$ cat config.mk
export PLATFORM = ihp-sg13g2
export DESIGN_NAME = instr_fetch_sequencer
export DESIGN_NICKNAME = d
export VERILOG_FILES = /design/src/rtl/mc_ctrl_pkg.sv /design/src/rtl/instr_mem.sv /design/src/rtl/instr_fetch_sequencer.sv
export SDC_FILE = /design/constraint.sdc
export NUM_CORES = 2
export LEC_CHECK = 0
export BUFFER_PORTS_ARGS = -buffer_cell sg13g2_buf_2
export CORE_ASPECT_RATIO = 1.75
export CORE_UTILIZATION = 56
export DETAILED_ROUTE_END_ITERATION = 8
export PLACE_DENSITY = 0.84
export REMOVE_ABC_BUFFERS = 1
export SYNTH_ARGS = -nofsm -noshare
export SYNTH_HDL_FRONTEND = slang
export SYNTH_SLANG_ARGS = --single-unit
$ cat constraint.sdc
create_clock -name clk -period 1.5 [get_ports clk]
set_input_delay 0.15 -clock clk [delete_from_list [all_inputs] [get_ports clk]]
set_output_delay 0.15 -clock clk [all_outputs]
set_load 0.03 [all_outputs]
$ cat src/rtl/mc_ctrl_pkg.sv
// Shared definitions for the multicycle control FSM and its fetch datapath.
// Opcode constants, state encodings and small decode helpers.
package mc_ctrl_pkg;

    localparam logic [5:0] OP_RTYPE = 6'h00;
    localparam logic [5:0] OP_LW    = 6'h23;
    localparam logic [5:0] OP_SW    = 6'h2B;
    localparam logic [5:0] OP_BEQ   = 6'h04;
    localparam logic [5:0] OP_J     = 6'h02;

    typedef enum logic [3:0] {
        S_FETCH   = 4'd0,
        S_DECODE  = 4'd1,
        S_MEMADR  = 4'd2,
        S_MEMRD   = 4'd3,
        S_MEMWB   = 4'd4,
        S_MEMWR   = 4'd5,
        S_RTYPEEX = 4'd6,
        S_RTYPEWB = 4'd7,
        S_BEQEX   = 4'd8,
        S_JUMP    = 4'd9
    } state_e;

    function automatic logic is_legal_opcode(input logic [5:0] op);
        return (op == OP_RTYPE) || (op == OP_LW) || (op == OP_SW) ||
               (op == OP_BEQ) || (op == OP_J);
    endfunction

    // States whose successor is fetch, i.e. the last cycle of an instruction.
    function automatic logic is_retire_state(input logic [3:0] st);
        return (st == S_MEMWB) || (st == S_MEMWR) || (st == S_RTYPEWB) ||
               (st == S_BEQEX) || (st == S_JUMP);
    endfunction

endpackage

$ cat src/rtl/instr_mem.sv
// Instruction memory: one synchronous write port, one combinational read port.
// No reset; the read returns the pre-edge word on a same-address write.
module instr_mem #(
    parameter int ADDR_W = 6
) (
    input  logic              clk_i,
    input  logic              we_i,
    input  logic [ADDR_W-1:0] waddr_i,
    input  logic [31:0]       wdata_i,
    input  logic [ADDR_W-1:0] raddr_i,
    output logic [31:0]       rdata_o
);

    logic [31:0] mem_q [2**ADDR_W];

    always_ff @(posedge clk_i) begin
        if (we_i) begin
            mem_q[waddr_i] <= wdata_i;
        end
    end

    assign rdata_o = mem_q[raddr_i];

endmodule

$ cat src/rtl/instr_fetch_sequencer.sv
// PC, instruction register, retire counter and error flag driven by the
// control FSM state; presents IR[31:26] back to the FSM as the opcode.
module instr_fetch_sequencer
    import mc_ctrl_pkg::*;
#(
    parameter int ADDR_W = 6,
    parameter int CNT_W  = 16
) (
    input  logic              clk,
    input  logic              reset,
    input  logic [3:0]        state,
    input  logic              zero,
    input  logic              prog_we,
    input  logic [ADDR_W-1:0] prog_addr,
    input  logic [31:0]       prog_data,
    output logic [5:0]        opcode,
    output logic [31:0]       instr,
    output logic [ADDR_W-1:0] pc,
    output logic [CNT_W-1:0]  instr_count,
    output logic              illegal
);

    localparam logic [ADDR_W-1:0] PC_ONE  = ADDR_W'(1);
    localparam logic [CNT_W-1:0]  CNT_ONE = CNT_W'(1);

    logic [ADDR_W-1:0] pc_q, pc_d;
    logic [31:0]       instr_q, instr_d;
    logic [CNT_W-1:0]  cnt_q, cnt_d;
    logic              ill_q, ill_d;
    logic [31:0]       rdata;
    logic [ADDR_W-1:0] br_off;

    instr_mem #(
        .ADDR_W (ADDR_W)
    ) u_mem (
        .clk_i   (clk),
        .we_i    (prog_we),
        .waddr_i (prog_addr),
        .wdata_i (prog_data),
        .raddr_i (pc_q),
        .rdata_o (rdata)
    );

    always_comb begin
        pc_d    = pc_q;
        instr_d = instr_q;
        cnt_d   = cnt_q;
        ill_d   = ill_q;
        // Sign-extended offset truncated to the PC width wraps naturally.
        br_off  = ADDR_W'({{16{instr_q[15]}}, instr_q[15:0]});
        case (state)
            S_FETCH: begin
                instr_d = rdata;
                pc_d    = pc_q + PC_ONE;
            end
            S_DECODE: begin
                if (!is_legal_opcode(instr_q[31:26])) begin
                    ill_d = 1'b1;
                end
            end
            S_BEQEX: begin
                if (zero) begin
                    pc_d = pc_q + br_off;
                end
            end
            S_JUMP: begin
                pc_d = instr_q[ADDR_W-1:0];
            end
            S_MEMADR, S_MEMRD, S_MEMWB,
            S_MEMWR, S_RTYPEEX, S_RTYPEWB: begin
                pc_d = pc_q;
            end
            default: begin
                ill_d = 1'b1;
            end
        endcase
        if (is_retire_state(state)) begin
            cnt_d = cnt_q + CNT_ONE;
        end
    end

    always_ff @(posedge clk or negedge reset) begin
        if (!reset) begin
            pc_q    <= '0;
            instr_q <= '0;
            cnt_q   <= '0;
            ill_q   <= 1'b0;
        end else begin
            pc_q    <= pc_d;
            instr_q <= instr_d;
            cnt_q   <= cnt_d;
            ill_q   <= ill_d;
        end
    end

    assign pc          = pc_q;
    assign instr       = instr_q;
    assign opcode      = instr_q[31:26];
    assign instr_count = cnt_q;
    assign illegal     = ill_q;

endmodule

==> impl_metrics.env <==
export IMPL_syn_inst=5987
export IMPL_gp_congestion=0.493
export IMPL_drv_fanout=0
export IMPL_design_area_sq_mm=0.223
export IMPL_hold_viol_final=0
export IMPL_critPathRequiredTime_ns=1.80
export IMPL_utilization_pct=71.8
export IMPL_layout_common_cells="dfrbpq_1 (2097), mux2_1 (2082), tiehi (2048)"
export IMPL_worst_ir_drop_vdd_v=0.0152
export IMPL_numCtsBuffers=336
export IMPL_routed_wl_um=456000
export IMPL_crit_type="reg2reg"
export IMPL_place_area_sq_mm=0.201
export IMPL_wl_per_cell_um=50.2
export IMPL_rsz0062_at_grt="yes"
export IMPL_grt_overflow_total=0
export IMPL_violations="negative setup slack"
export IMPL_slew_headroom_pct=82.7
export IMPL_synth_top_cell_area_share_pct=58.7
export IMPL_dp_hpwl_um=297000
export IMPL_antenna_cells=0
export IMPL_mostFrequentLayoutCell="dfrbpq_1"
export IMPL_cts_buffer_depth=4
export IMPL_critPathMaxFanout=8
export IMPL_crit_slowest_cell="mux4_1"
export IMPL_start_util_pct=56.3
export IMPL_io_buffers=106
export IMPL_max_freq_ghz=0.575
export IMPL_io_pins=107
export IMPL_pwr_share_seq_pct=56.6
export IMPL_crit_chain="buf_8 > buf_16 > buf_16 > buf_2 > mux4_1 > mux4_1 > mux4_1 > mux2_1"
export IMPL_switchingPower_uw=27500
export IMPL_die_area_sq_mm=0.355
export IMPL_grt_pass1_vias=62900
export IMPL_fillers=10600
export IMPL_syn_avg_cell_area_sq_um=29.3
export IMPL_ys_seq_area_share_pct=58.7
export IMPL_power_density_mw_per_mm2=706
export IMPL_viasPerCell=7.27
export IMPL_synth_compound_area_share_pct=0.631
export IMPL_grt_pass1_wl_um=591000
export IMPL_vias=66100
export IMPL_setup_ws_ns=-0.239
export IMPL_nets=9087
export IMPL_nWellTaps=0
export IMPL_grt_max_degree=9
export IMPL_critPathLaunchType="flop"
export IMPL_clock_root_buffer="buf_16"
export IMPL_ant_nets=0
export IMPL_hp_class="in2reg"
export IMPL_drtIter0Drc=6138
export IMPL_wl_metal3_um=169000
export IMPL_tightest_slew_ns=0.434
export IMPL_synthMuxAreaShare_pct=35.7
export IMPL_setup_viol=35
export IMPL_cts_sinks=2103
export IMPL_power_uw=158000
export IMPL_yosysTopAreaCell="dfrbpq_1"
export IMPL_track_usage_pct=14.9
export IMPL_status="complete, but fails checks"
export IMPL_grt_antenna_before_repair=2
export IMPL_drtPass1Iterations=5
export IMPL_syn_area_sq_mm=0.175
export IMPL_die_w_um=458
export IMPL_routedLengthmetal2_um=243000
export IMPL_core_sq_mm=0.311
export IMPL_core_rowCount=195
export IMPL_cp_arrival_ns=2.04
export IMPL_cpPeakStageDelay_ns=0.30
export IMPL_internal_power_uw=130000
export IMPL_tritoncts="done"
export IMPL_path_clk_slew_ns=0.03
export IMPL_fin_crit_sh_pct=116
export IMPL_dieHeight_um=775
export IMPL_crit_top_cell="mux4_1"
export IMPL_synth_comb_area_leader="multiplexers"
export IMPL_drc=0
export IMPL_wl_metal4_um=44000
export IMPL_synthXorXnorAreaFrac_pct=0.132
export IMPL_setup_tns_ns=-5.81
export IMPL_netSwitchingFraction_pct=17.4
export IMPL_fin_skew_ns=0.0231
export IMPL_endpoint_kind="flop"
export IMPL_leakage_uw=7.79
export IMPL_drive_gt1_share_pct=14.6
export IMPL_ys_ff_latch=2103
export IMPL_clk_latency_ns=0.44
export IMPL_syn2layout_area_growth_pct=27.4
export IMPL_yosys_area_share_simple_pct=1.21
export IMPL_power_frac_comb_pct=8.0
export IMPL_synthFlopType="dfrbpq_1"
export IMPL_yosys_warnings=1
export IMPL_yosys_cell_types_count=36
export IMPL_htreeDepth=6
export IMPL_period_minus_slack_ns=1.74
export IMPL_power_frac_clock_pct=35.5
export IMPL_synth_area_leaders="dfrbpq_1 (59%), mux2_1 (22%), mux4_1 (14%)"
export IMPL_cap_violations=0
export IMPL_slew_violations=0
-- per-stage QoR --
step	hold slack (ns)	worst slack [ns]	cells
after floorplan	0.247	-15.64	7284
after global placement	0.271	-0.238	8564
after detailed placement	0.281	-0.562	8571
after CTS	0.0347	-0.151	9034
after global routing	0.00807	-0.321	9089
final	0.168	-0.239	9089
-- timing repair --
action,CTS,global route
setup endpoints to repair,40,42
pin swaps,19,36
hold endpoints to repair,180,0
gates cloned,0,0
hold buffers,35,0
setup buffers,42,61
resized for setup,235,121
-- critical path, delay by kind of cell, from the launching register on --
| family | cells | cell delay (ns) |
|---|---|---|
| flops | 1 | 0.24 |
| buf+inv | 4 | 0.38 |
| mux | 4 | 0.99 |
-- layer usage --
layer / up-vias / track usage [%] / share of wire (%)
Metal1: 28700 / - / -
Metal2: 33400 / 39.4 / 53
Metal3: 3904 / 20.3 / 37
Metal4: 31 / 1.80 / 9.6
Metal5: - / 0 / 0.053
-- synthesized netlist by cell type, types with 17 or more instances --
cell type	n
o21ai_1	47
nand2_1	83
dfrbpq_1	2103
buf_1	393
a21oi_1	58
mux4_1	647
buf_2	331
buf_4	20
nand3_1	18
nor2_1	73
nand2b_1	17
mux2_1	2088
-- power groups by stage --
stage               registers [uW]  logic [uW]  clock network, uW
floorplan                    88500       11600                  0
global placement             89000       10900                  0
detailed placement           89300       11200                  0
CTS                          88900       11800              54900
global route                 89700       13200              57200
finish                       89300       12600              56000
-- registers in the layout, indices dropped and copies added (netlist names) --
register     count
pc               6
illegal          1
instr           32
instr_count     16
u_mem.mem_q   2048
-- kinds of logic (layout without fill, tap and decap cells) --
group | after synthesis | count (layout)
AO/OA/AOI/OAI | 117 | 117
XOR/XNOR | 16 | 16
buffers and inverters | 761 | 1816
flip-flops | 2103 | 2103
multiplexers | 2735 | 2735
other | 1 | 2048
AND/OR/NAND/NOR | 254 | 254
-- worst paths after layout --
kind	start	end	slack, ns	cells past startpoint
setup / recovery	pc[2]	instr[1]	-0.24	8
hold / removal	prog_data[14]	u_mem.mem_q[32][14]	0.17	3
setup reg to reg	pc[2]	instr[1]	-0.24	8
hold reg to reg	instr[7]	instr[7]	0.29	2
max in group asynchronous	reset	instr_count[10]	0.51	5
min in group asynchronous	reset	pc[4]	0.44	2
-- layout make-up --
| cell class | count | area (sq um) | share of cell area, % |
|---|---|---|---|
| Clock inverter | 1 | 5.44 | 0.00244 |
| Tie cell | 2048 | 14900 | 6.65 |
| Clock buffer | 385 | 17500 | 7.82 |
| Inverter | 11 | 72.6 | 0.0325 |
| Multi-Input combinational cell | 3122 | 66300 | 29.7 |
| Sequential cell | 2103 | 103000 | 46.1 |
| Timing Repair Buffer | 1419 | 21600 | 9.68 |
Note: power is estimated with default switching activity, not from simulation.
